## src/rtl/timer_digit_entry.sv

```systemverilog
// timer_digit_entry
//   Keypad front end for the oven timer. Debounces a one-hot ten-key pad,
//   shifts accepted digits in from the right (1,2,3 -> 1:23) and, on a start
//   request, presents the entered time as BCD to the three down-counters'
//   parallel-load inputs together with a one-cycle active-low load strobe.
//
// Ports
//   clk          in   system clock, all state on the rising edge
//   clear        in   synchronous active-high reset, overrides everything
//   keys[9:0]    in   raw key lines, bit n high = digit n pressed
//   enable_entry in   oven idle; key entry and commit allowed only when high
//   cancel       in   clears the entered digits, aborts a pending load
//   commit       in   start request
//   sec_ones     out  BCD seconds units
//   sec_tens     out  BCD tens of seconds
//   minutes      out  BCD minutes
//   load_n       out  active-low parallel-load strobe, low for one cycle
//   valid        out  entered time is loadable
//   digit_count  out  digits entered, 0..3
//   key_error    out  one-cycle pulse on a rejected key or commit
//
// Handshake: there is no back-pressure. A commit is taken at an edge where
// enable_entry, valid and load_n are all high; load_n is then low for exactly
// the following cycle while the digit outputs stay stable, and the digits
// clear at the edge that ends that cycle.

module timer_digit_entry #(
    parameter int KEY_HOLD = 2
) (
    input  logic       clk,
    input  logic       clear,
    input  logic [9:0] keys,
    input  logic       enable_entry,
    input  logic       cancel,
    input  logic       commit,
    output logic [3:0] sec_ones,
    output logic [3:0] sec_tens,
    output logic [3:0] minutes,
    output logic       load_n,
    output logic       valid,
    output logic [1:0] digit_count,
    output logic       key_error
);

    localparam logic [1:0] ST_IDLE     = 2'd0;
    localparam logic [1:0] ST_DEBOUNCE = 2'd1;
    localparam logic [1:0] ST_HELD     = 2'd2;

    localparam logic [3:0] HOLD_TGT = 4'(KEY_HOLD);

    logic [1:0] state_q, state_d;
    logic [3:0] hold_q, hold_d;
    logic [3:0] idx_q, idx_d;
    logic [3:0] ones_q, ones_d;
    logic [3:0] tens_q, tens_d;
    logic [3:0] mins_q, mins_d;
    logic [1:0] count_q, count_d;
    logic       load_n_q, load_n_d;
    logic       err_q, err_d;

    logic       key_none;
    logic       key_single;
    logic       key_multi;
    logic [3:0] key_idx;
    logic       accept;
    logic       reject_key;

    // Key pattern classification.
    always_comb begin
        key_none   = (keys == 10'd0);
        key_single = ($countones(keys) == 1);
        key_multi  = !key_none && !key_single;
        key_idx    = 4'd0;
        for (int i = 0; i < 10; i++) begin
            if (keys[i]) key_idx = 4'(i);
        end
    end

    // Debounce FSM. accept is high at the edge where the key has been seen
    // on KEY_HOLD consecutive edges; the digit itself is key_idx.
    always_comb begin
        state_d    = state_q;
        hold_d     = hold_q;
        idx_d      = idx_q;
        accept     = 1'b0;
        reject_key = 1'b0;
        if (!enable_entry) begin
            state_d = ST_IDLE;
            hold_d  = 4'd0;
        end else begin
            case (state_q)
                ST_IDLE: begin
                    if (key_single) begin
                        idx_d = key_idx;
                        if (HOLD_TGT == 4'd1) begin
                            accept  = 1'b1;
                            state_d = ST_HELD;
                        end else begin
                            hold_d  = 4'd1;
                            state_d = ST_DEBOUNCE;
                        end
                    end else if (key_multi) begin
                        reject_key = 1'b1;
                    end
                end
                ST_DEBOUNCE: begin
                    if (key_single && (key_idx == idx_q)) begin
                        if (hold_q + 4'd1 == HOLD_TGT) begin
                            accept  = 1'b1;
                            state_d = ST_HELD;
                        end else begin
                            hold_d = hold_q + 4'd1;
                        end
                    end else begin
                        // Bounce, release or a second key: start over quietly.
                        state_d = ST_IDLE;
                    end
                end
                ST_HELD: begin
                    if (key_none) state_d = ST_IDLE;
                end
                default: state_d = ST_IDLE;
            endcase
        end
    end

    assign valid = (count_q != 2'd0)
                && ({mins_q, tens_q, ones_q} != 12'd0)
                && (tens_q <= 4'd5);

    // Digit register / load strobe. Priority: load completion or cancel,
    // then commit, then digit acceptance. An acceptance that loses to a
    // commit, a cancel or an in-flight load is simply consumed.
    always_comb begin
        ones_d   = ones_q;
        tens_d   = tens_q;
        mins_d   = mins_q;
        count_d  = count_q;
        load_n_d = load_n_q;
        err_d    = reject_key;
        if (cancel || !load_n_q) begin
            ones_d   = 4'd0;
            tens_d   = 4'd0;
            mins_d   = 4'd0;
            count_d  = 2'd0;
            load_n_d = 1'b1;
        end else if (enable_entry && commit) begin
            if (valid) load_n_d = 1'b0;
            else       err_d    = 1'b1;
        end else if (accept) begin
            if (count_q != 2'd3) begin
                mins_d  = tens_q;
                tens_d  = ones_q;
                ones_d  = key_idx;
                count_d = count_q + 2'd1;
            end else begin
                err_d = 1'b1;
            end
        end
    end

    always_ff @(posedge clk) begin
        if (clear) begin
            state_q  <= ST_IDLE;
            hold_q   <= 4'd0;
            idx_q    <= 4'd0;
            ones_q   <= 4'd0;
            tens_q   <= 4'd0;
            mins_q   <= 4'd0;
            count_q  <= 2'd0;
            load_n_q <= 1'b1;
            err_q    <= 1'b0;
        end else begin
            state_q  <= state_d;
            hold_q   <= hold_d;
            idx_q    <= idx_d;
            ones_q   <= ones_d;
            tens_q   <= tens_d;
            mins_q   <= mins_d;
            count_q  <= count_d;
            load_n_q <= load_n_d;
            err_q    <= err_d;
        end
    end

    assign sec_ones    = ones_q;
    assign sec_tens    = tens_q;
    assign minutes     = mins_q;
    assign digit_count = count_q;
    assign load_n      = load_n_q;
    assign key_error   = err_q;

endmodule

```

## config.mk

```make
export PLATFORM = asap7
export DESIGN_NAME = timer_digit_entry
export DESIGN_NICKNAME = d
export VERILOG_FILES = /design/src/rtl/timer_digit_entry.sv
export SDC_FILE = /design/constraint.sdc
export NUM_CORES = 1
export LEC_CHECK = 0
export BUFFER_PORTS_ARGS = -buffer_cell BUFx2_ASAP7_75t_R
export CORE_ASPECT_RATIO = 2
export CORE_MARGIN = 3
export CORE_UTILIZATION = 51
export CORNER = TC
export DETAILED_ROUTE_END_ITERATION = 6
export PLACE_DENSITY = 0.78
export SLEW_MARGIN = 0
export SYNTH_ARGS = -nofsm -noshare
export SYNTH_HDL_FRONTEND = slang
export SYNTH_SLANG_ARGS = --single-unit
export TNS_END_PERCENT = 30
```

## constraint.sdc

```tcl
# times in ps, capacitances in fF
create_clock -name clk -period 260 [get_ports clk]
set_clock_uncertainty 5 [all_clocks]
set_input_delay 13 -clock clk [delete_from_list [all_inputs] [get_ports clk]]
set_output_delay 13 -clock clk [all_outputs]
set_load 1 [all_outputs]
```

==> results of run 1 <==
==> worst max path at each step <==
stage	from	end	slack [ps]	depth (start not counted)
global route	hold_q[0]	sec_ones[0]	-21	7
floorplan	hold_q[0]	sec_tens[2]	-31	7
CTS	sec_ones[3]	key_error	-13	6
global placement	keys[7]	idx_q[1]	-57	8
detailed placement	keys[7]	hold_q[0]	-59	9
finish	hold_q[0]	sec_tens[2]	-14	7
==> sequential cells by signal, summed over array words and instances, names as in the netlist <==
signal,count
hold_q,4
idx_q,4
minutes,4
sec_ones,4
sec_tens,4
digit_count,2
state_q,2
key_error,1
load_n,1
==> Yosys cell counts <==
cell type  instances
MAJx2              1
OR3x1              9
NAND2x1            8
AND4x1            12
AND3x1            10
OA21x2             5
INVx1             35
XNOR2x1            4
OR2x2              9
BUFx6f             1
DFFHQNx1          26
XOR2x2             2
OR5x1              4
AO32x1             1
AND5x1             5
AO211x2            1
OA211x2           17
AND2x2             8
BUFx3              3
AO21x1            21
OA31x2             1
AOI21x1            4
OR4x1              5
AO221x1            2
BUFx2              3
NOR2x1             7
XNOR2x2            2
==> per-stage QoR <==
step                      util (%)  worst slack [ps]  hold slack, ps  total power (W)
after CTS                    72.84            -13.06           1.948        0.0002210
final                        73.13            -14.25           1.337        0.0002215
after floorplan                  -            -31.14           2.709        0.0001535
after global placement       70.05            -57.20           25.71        0.0001737
after detailed placement     70.05            -59.04           26.18        0.0001742
after global routing         73.13            -21.37          0.7184        0.0002274
==> logic make-up after synthesis <==
| logic type | after synthesis |
|---|---|
| simple gates | 77 |
| compound gates | 52 |
| buf+inv | 42 |
| flops | 26 |
| xor+xnor | 8 |
| fa+ha+maj | 1 |
==> cell type report <==
cell class / count / area (um^2) / share of cell area (%)
multi-input combinational: 138 / 14.54 / 43.77
sequential: 26 / 7.582 / 22.83
timing repair buffer: 84 / 7.232 / 21.77
tap: 70 / 2.041 / 6.146
inverter: 35 / 1.531 / 4.609
clock buffer: 3 / 0.2187 / 0.6585
clock inverter: 1 / 0.07290 / 0.2195
==> worst max-delay path: stages, from the launching register on <==
cell and delay (ps):
DFFHQNx1 64, INVx1 17, AND4x2 45, AND2x4 23
AND4x2 40, BUFx3 26, AO21x1 18, OA211x2 26
==> layer usage <==
metal  part of all wire (%)  track usage (%)  up-vias
M1                        -                -      888
M2                       30            6.532     1115
M3                       58            10.53       94
M4                      9.2            1.691       13
M5                      2.5            1.300        0
M6                        0                0        0
M7                        0                0        -
==> where the power goes <==
part / internal, W / switching, W / leakage (nW)
Combinational: 0.0000288 / 0.0000236 / 29.0
Sequential: 0.000118 / 0.000000430 / 5.69
Clock: 0.0000137 / 0.0000369 / 0.281
==> repair_timing <==
action                                  in CTS  in global routing
pin swaps                                    8                  5
endpoints found under the hold margin        4                  0
endpoints found under the setup margin      21                 22
gates cloned                                 1                  0
gates resized for setup                      7                  2
hold buffers                                 6                  0
setup buffers                                3                  1
==> metrics.yaml, run 1 <==
outcome:
  status: "complete, but fails checks"
  failed_checks: "setup timing"
synth:
  syn_avg_cell_area_um2: 0.1171
  ys_seq_elements: 26
  synth_top_cells_by_area: "DFFHQNx1 31%, OA211x2 8.2%, AO21x1 7.6%"
  yosys_warnings: 1
  synth-compound-area-share_pct: 23.46
  synth_fa_ha_area_share_pct: 0.5441
  synth_comb_area_leader: "simple AND/OR/NAND/NOR gates"
  synth_nets: 221
  synth_top_area_share_pct: 31.44
  yosysTopAreaCell: "DFFHQNx1"
  yosys.area_share.simple_pct: 30.05
  netlist_area_um2: 24.12
  synth.distinct_cells: 27
  synth-xor-area-share_pct: 5.562
  synth_cells: 206
  yosysSeqAreaShare_pct: 31.44
placement:
  gp_congestion: 0.5234
  dp_hpwl_um: 517.3
  place_area_um2: 31.81
  place_inst: 342
  port_buffers: 31
final_layout:
  final_area_um2: 33.21
  antennaDiodeCount: 0
  layout.cells.non_filler: 357
  final_cell_mix: "41 x BUFx3, 39 x BUFx2, 35 x INVx1"
  drive_gt1_share_pct: 47.74
  syn_to_final_growth_pct: 37.73
  layout_commonest_cell: "BUFx3"
  num-nets-final: 303
  num-fill-cells: 247
floorplanning:
  die_area_um2: 170.8
  die_w_um: 10.86
  ios: 32
  rows: 35
  core-area_um2: 45.42
  initial_utilization_pct: 53.10
  fp.dieH_um: 15.72
global_routing:
  grt_usage_pct: 4.207
  grt_pass1_wl_um: 944
  overflow: 0
  grt_max_degree: 22
  grt_pass1_vias: 2076
routing:
  wl_per_cell_um: 1.675
  drtAntennaViolNets: 0
  drtIter0Drc: 48
  drc: 0
  viasPerCell: 5.910
  wl_m4_um: 55
  vias: 2110
  totalWireLength_um: 598
  firstDrtPassIters: 3
  routed-wl-m3_um: 349
  wl_m2_um: 178
power_and_ir_drop:
  ir_drop_uv: 5196
  p_leak_nw: 34.97
  pwr_density_cell_nw_per_um2: 6668
worst_setup_path:
  r2r_cells: 7
  path_class: "flip-flop to flip-flop"
  critPathMaxFanout: 6
  arrival_ps: 310
  crit_path_start_kind: "flip-flop"
  cp.required_ps: 296
  reg2reg_to: "sec_tens[2]"
  r2r_slack_ps: -14
  crit-reg2reg-launch: "hold_q[0]"
  endpoint_kind: "flip-flop"
clocking:
  cts_tree: "done"
  clock_tree.root_cell: "BUFx2"
  cts.htree.levels: 1
  clock_latency_ps: 53
  cts-buffers-inserted: 3
  cts.sinks: 26
  clk_pin_slew_ps: 44
  clock_path_buffers: 2
worst_hold_path:
  holdPathStages: 3
  min_path_type: "input port to flip-flop"
  min_to: "key_error"
  hold_path_startpoint: "enable_entry"
run:
  maxCapViolCount: 0
timing:
  finalHoldViolations: 0
  relSlewSlack_pct: 76.48
  setup_viol: 20
  slew_violations: 0
  finalCriticalPeriod_ps: 274.2
  rsz0062_at_grt: "yes"
  setup_slack_ps: -14.25
  final.setup.tns_ps: -197.9
  worst_slew_pin_slew_ps: 75.27
  finalCritPeriodShare_pct: 105.5
  timing.fmax_mhz: 3646
(Power assumes the default switching activity.)
==> run 2: changes to the inputs <==
--- a/config.mk
+++ b/config.mk
@@ -5,10 +5,11 @@
 export SDC_FILE = /design/constraint.sdc
 export NUM_CORES = 1
 export LEC_CHECK = 0
+export ABC_AREA = 1
 export BUFFER_PORTS_ARGS = -buffer_cell BUFx2_ASAP7_75t_R
 export CORE_ASPECT_RATIO = 2
 export CORE_MARGIN = 3
-export CORE_UTILIZATION = 51
+export CORE_UTILIZATION = 53
 export CORNER = TC
 export DETAILED_ROUTE_END_ITERATION = 6
 export PLACE_DENSITY = 0.78
==> run 2 against run 1 <==
Against the previous run: the flow still finishes with violations (setup timing); critical path depth rose by 3; global-route usage hardly changed; area after synthesis up 31%; via count rose by 11%; design area up 21%; critical path type unchanged; first-iteration DRC count decreased by 73%; count of clock-buffer cells in the layout increased by 1; critical endpoint is now sec_tens[1].
==> metrics.yaml, run 2 <==
outcome:
  status: "complete, but fails checks"
  failed_checks: "setup timing"
global_routing:
  grt_max_degree: 15
  grt_pass1_wl_mm: 1.084
  overflow: 0
  grt_pass1_vias: 2424
  grt_usage_pct: 4.217
synth:
  ys_seq_elements: 26
  yosysMostFrequentCell: "AOI21x1"
  yosysTopAreaCell: "DFFHQNx1"
  synth_top_cells_by_area: "DFFHQNx1 24%, AOI21x1 14%, OAI21x1 11%"
  synthArstFlopShare_pct: 0
  synthTopCellsByCount: "39 x AOI21x1, 37 x INVx1, 31 x OAI21x1"
  synthFlopType: "DFFHQNx1"
  syn_avg_cell_area_um2: 0.1220
  synth_nets: 274
  synth.distinct_cells: 32
  synth_top_area_share_pct: 24.00
  netlist_area_um2: 31.60
  yosys_warnings: 1
  yosysSeqAreaShare_pct: 24.00
  synth_cells: 259
worst_setup_path:
  crit_path_start_kind: "flip-flop"
  cpMaxStageDelayCell: "DFFHQNx1"
  crit_top_cell: "AOI21x1"
  path_class: "flip-flop to flip-flop"
  max_stage_delay_ps: 63
  cp_top_family: "simple AND/OR/NAND/NOR gates"
  cp_cell_sequence: "XNOR2x2, OAI21x1, AOI21x1, NAND2x1, NOR2x2, INVx3, NOR3x2, BUFx6f, NAND3x1, AOI21x1"
  endpoint_kind: "flip-flop"
  critPathBufInv: 2
  arrival_ps: 307
  cp.required_ps: 294
  critPathMaxFanout: 8
timing:
  final.setup.tns_ps: -213.1
  worst_slew_pin_slew_ps: 71.08
  rsz0062_at_grt: "yes"
  finalHoldViolations: 0
  relSlewSlack_pct: 77.79
  slew_violations: 0
  setup_viol: 21
  finalCritPeriodShare_pct: 105.1
  finalCriticalPeriod_ps: 273.2
  setup_slack_ps: -13.21
  timing.fmax_mhz: 3660
placement:
  port_buffers: 31
  gp_congestion: 0.5314
  place_area_um2: 39.02
  place_inst: 400
  place_ws_ps: -54.22
  dp_hpwl_um: 568.3
final_layout:
  layout_commonest_cell: "BUFx2"
  drive_gt1_share_pct: 36.31
  layout.cells.non_filler: 414
  final_cell_mix: "42 x BUFx2, 39 x AOI21x1, 38 x BUFx3"
  antennaDiodeCount: 0
  syn_to_final_growth_pct: 27.18
  num-nets-final: 352
  final_area_um2: 40.18
clocking:
  cts.sinks: 26
  cts-buffers-inserted: 3
  clock_latency_ps: 53
  clock_tree.root_cell: "BUFx2"
  cts_tree: "done"
  clk_pin_slew_ps: 45
  cts.htree.levels: 1
  clock_path_buffers: 2
power_and_ir_drop:
  pwr_density_cell_nw_per_um2: 6318
  p_clk_share_pct: 22.4
  intPower_w: 0.0001701
  p_leak_nw: 35.89
  seqPwrFrac_pct: 47.2
  power_w: 0.0002539
  ir_drop_uv: 3535
  combPwrFrac_pct: 30.4
  p_switching_w: 0.00008375
  netSwitchingFraction_pct: 32.99
floorplanning:
  fp.dieH_um: 16.92
  ios: 32
  initial_utilization_pct: 55.56
  core-area_um2: 56.86
  rows: 39
  die_w_um: 11.46
  die_area_um2: 193.9
routing:
  totalWireLength_um: 636
  firstDrtPassIters: 3
  drtAntennaViolNets: 0
  viasPerCell: 5.655
  vias: 2341
  drtIter0Drc: 13
  drc: 0
  wl_per_cell_um: 1.536
worst_hold_path:
  min_path_type: "input port to flip-flop"
run:
  maxCapViolCount: 0
run 2: changes by cell type after synthesis, sizes merged, moves of 7 or more:
| cell | change |
|---|---|
| AOI21 | +35 |
| OAI21 | +31 |
| NAND3 | +21 |
| NAND2 | +17 |
| OA211 | -16 |
| INV | +14 |
| AO21 | -13 |
| AND4 | -11 |
| NOR2 | +10 |
| OR2 | -8 |
| AND3 | -7 |
run 2: final timing paths:
check,depth (start not counted),endpoint,startpoint,slack [ps]
min reg2reg,1,idx_q[1],idx_q[1],50
max reg2reg,10,sec_tens[1],idx_q[3],-13
min,4,idx_q[3],keys[9],3
max,10,sec_tens[1],idx_q[3],-13
run 2: area by class of cell:
type | count | area (um^2)
Timing Repair Buffer | 83 | 7.042
Inverter | 49 | 2.435
Clock buffer | 4 | 0.3353
Fill cell | 318 | 16.68
Sequential cell | 26 | 7.582
Tap cell | 78 | 2.274
Multi-Input combinational cell | 174 | 20.51
run 2: metrics by stage:
| step | utilization [%] | hold slack [ps] |
|---|---|---|
| CTS | 70.56 | 2.263 |
| global placement | 68.62 | 44.89 |
| global route | 70.67 | 3.143 |
| floorplan | - | 17.23 |
| detailed placement | 68.62 | 45.82 |
| finish | 70.67 | 3.412 |
run 2: logic make-up after synthesis:
kind of cell / Yosys count / synth area share, %
simple gates: 84 / 30.55
compound gates: 83 / 29.95
buf+inv: 59 / 11.86
flops: 26 / 24.00
xor+xnor: 7 / 3.646
run 2: power groups by stage:
stage               clock (W)  combinational (W)  sequential (W)
finish              0.0000569          0.0000772        0.000120
global route        0.0000612          0.0000810        0.000120
CTS                 0.0000569          0.0000775        0.000120
detailed placement          0          0.0000750        0.000125
global placement            0          0.0000742        0.000125
floorplan                   0          0.0000528        0.000125
run 2: repair_timing:
action | 4_1_cts | 5_1_grt
endpoints found under the setup margin | 22 | 25
hold buffers | 9 | 0
pin swaps | 7 | 5
endpoints found under the hold margin | 7 | 0
gates resized for setup | 2 | 1
setup buffers | 1 | 0
run 2: worst reg2reg max path, stage delays in order, from the launching register on:
cell and delay, ps:
DFFHQNx1 63, XNOR2x2 34, OAI21x1 12, AOI21x1 17, NAND2x1 16, NOR2x2 21, INVx3 18, NOR3x2 18
BUFx6f 27, NAND3x1 13, AOI21x1 13
run 2: routing by layer:
layer | track usage (%) | vias up | wire, um
M7 | 0 | - | 0
M5 | 1.452 | 0 | 24
M3 | 10.66 | 60 | 392
M6 | 0 | 0 | 0
M2 | 6.758 | 1270 | 185
M1 | - | 992 | -
M4 | 1.190 | 19 | 34
==> run 3: changes to the inputs <==
--- a/config.mk
+++ b/config.mk
@@ -12,6 +12,7 @@
 export CORE_UTILIZATION = 53
 export CORNER = TC
 export DETAILED_ROUTE_END_ITERATION = 6
+export MAX_ROUTING_LAYER = M5
 export PLACE_DENSITY = 0.78
 export SLEW_MARGIN = 0
 export SYNTH_ARGS = -nofsm -noshare
==> run 3 against run 2 <==
Against the previous run: the flow still finishes with violations (setup timing); register-to-register slack hardly changed; count of clock-buffer cells in the layout stayed put; flip-flop and latch count stayed put; core utilization unchanged; total power down 0.74%; non-clock buffer count did not move; worst setup slack better by 1.3 ps.
==> metrics.yaml, run 3 (synthesis gave the netlist of run 2 again) <==
final_layout:
  num-nets-final: 352
  syn_to_final_growth_pct: 27.18
  layout.cells.non_filler: 414
  final_cell_mix: "42 x BUFx2, 39 x AOI21x1, 38 x BUFx3"
  drive_gt1_share_pct: 36.31
  final_area_um2: 40.18
  antennaDiodeCount: 0
  layout_commonest_cell: "BUFx2"
placement:
  gp_congestion: 0.5892
  port_buffers: 31
  dp_hpwl_um: 555.5
  place_area_um2: 39.02
  place_inst: 400
worst_hold_path:
  holdPathStages: 4
  min_path_type: "input port to flip-flop"
  min_to: "idx_q[3]"
  hold_path_startpoint: "keys[8]"
clocking:
  clock_tree.root_cell: "BUFx2"
  cts-buffers-inserted: 3
  cts.sinks: 26
  clk_pin_slew_ps: 44
  cts_tree: "done"
  clock_path_buffers: 2
  cts.htree.levels: 1
  clock_latency_ps: 52
routing:
  firstDrtPassIters: 3
  wl_per_cell_um: 1.498
  vias: 2290
  drtAntennaViolNets: 0
  drtIter0Drc: 32
  viasPerCell: 5.531
  drc: 0
  totalWireLength_um: 620
floorplanning:
  rows: 39
  die_w_um: 11.46
  fp.dieH_um: 16.92
  ios: 32
  core-area_um2: 56.86
  die_area_um2: 193.9
  initial_utilization_pct: 55.56
worst_setup_path:
  cp_cell_sequence: "XNOR2x2, OAI21x1, AOI21x1, NAND2x1, NOR2x2, INVx3, NOR3x2, BUFx6f, NAND3x1, AOI21x1"
  r2r_slack_ps: -12
  reg2reg_to: "digit_count[1]"
  cp.required_ps: 292
  max_stage_delay_ps: 62
  r2r_cells: 10
  arrival_ps: 304
  crit-reg2reg-launch: "idx_q[3]"
  critPathMaxFanout: 7
  endpoint_kind: "flip-flop"
  cpMaxStageDelayCell: "DFFHQNx1"
  path_class: "flip-flop to flip-flop"
  crit_top_cell: "AOI21x1"
  crit_path_start_kind: "flip-flop"
global_routing:
  grt_max_degree: 15
  grt_pass1_wl_mm: 1.040
  grt_pass1_vias: 2400
  grt_usage_pct: 5.227
  overflow: 0
power_and_ir_drop:
  seqPwrFrac_pct: 47.5
  ir_drop_uv: 5108
  p_clk_share_pct: 21.9
  combPwrFrac_pct: 30.6
  p_switching_w: 0.00008183
  netSwitchingFraction_pct: 32.48
  p_leak_nw: 35.87
  intPower_w: 0.0001701
  pwr_density_cell_nw_per_um2: 6271
timing:
  timing.fmax_mhz: 3677
  finalCriticalPeriod_ps: 272.0
  finalCritPeriodShare_pct: 104.6
  relSlewSlack_pct: 78.13
  setup_viol: 21
  slew_violations: 0
  finalHoldViolations: 0
  rsz0062_at_grt: "yes"
  worst_slew_pin_slew_ps: 69.98
  setup_slack_ps: -11.96
run:
  maxCapViolCount: 0
outcome:
  status: "complete, but fails checks"
  failed_checks: "setup timing"
==> run 3: cell counts in the layout (fill, tap and decap cells not counted) <==
No cell type changed its count.
==> run 3: how the worst max path moves through the flow <==
stage	start	end	slack [ps]	cells past startpoint
floorplan	keys[1]	hold_q[2]	-31	11
global placement	keys[1]	idx_q[3]	-49	12
detailed placement	keys[1]	idx_q[2]	-52	12
CTS	idx_q[3]	hold_q[2]	-12	9
global route	idx_q[3]	digit_count[1]	-21	10
finish	idx_q[3]	digit_count[1]	-12	10
==> run 3: cell type report <==
type / count / area (um^2)
clock buffer: 4 / 0.3353
fill: 318 / 16.68
inverter: 49 / 2.435
multi-input combinational: 174 / 20.51
sequential: 26 / 7.582
tap: 78 / 2.274
timing repair buffer: 83 / 7.042
==> run 3: per-stage QoR <==
stage / power (W) / hold WS, ps / worst slack [ps] / utilization (%) / setup TNS [ps]
3_5_place_dp: 0.0002000 / 45.90 / -51.86 / 68.62 / -1145
4_1_cts: 0.0002534 / 1.356 / -11.96 / 70.56 / -200.6
3_3_place_gp: 0.0001994 / 44.87 / -49.05 / 68.62 / -1076
6_report: 0.0002520 / 2.122 / -11.96 / 70.67 / -187.6
2_1_floorplan: 0.0001779 / 17.23 / -30.61 / - / -531.2
5_1_grt: 0.0002597 / 2.410 / -20.92 / 70.67 / -376.9
==> run 3: power groups by stage <==
stage	registers, W	logic [W]	clock network [W]
6_report	0.000120	0.0000771	0.0000551
5_1_grt	0.000120	0.0000807	0.0000592
3_5_place_dp	0.000125	0.0000747	0
2_1_floorplan	0.000125	0.0000528	0
4_1_cts	0.000120	0.0000772	0.0000564
3_3_place_gp	0.000125	0.0000742	0
==> run 3: critical path: cells and delay by family (launching register included) <==
family,cells,cell delay (ps)
AOI/OAI and AO/OA,3,43
buffers and inverters,2,43
DFF,1,62
and+or+nand+nor,4,66
xor gates and xnor gates,1,34
==> run 3: metal layers <==
metal / vias to the layer above / GRT usage, % / wire length [um]
M6: 0 / - / 0
M3: 61 / 9.905 / 368
M7: - / - / 0
M1: 993 / - / -
M5: 0 / 1.534 / 29
M4: 19 / 1.129 / 32
M2: 1217 / 6.598 / 190
==> run 3: timing repair <==
item,4_1_cts,5_1_grt
resized for setup,2,1
hold endpoints to repair,7,0
hold buffers,9,0
setup buffers,1,0
pin swaps,5,5
endpoints found under the setup margin,22,25
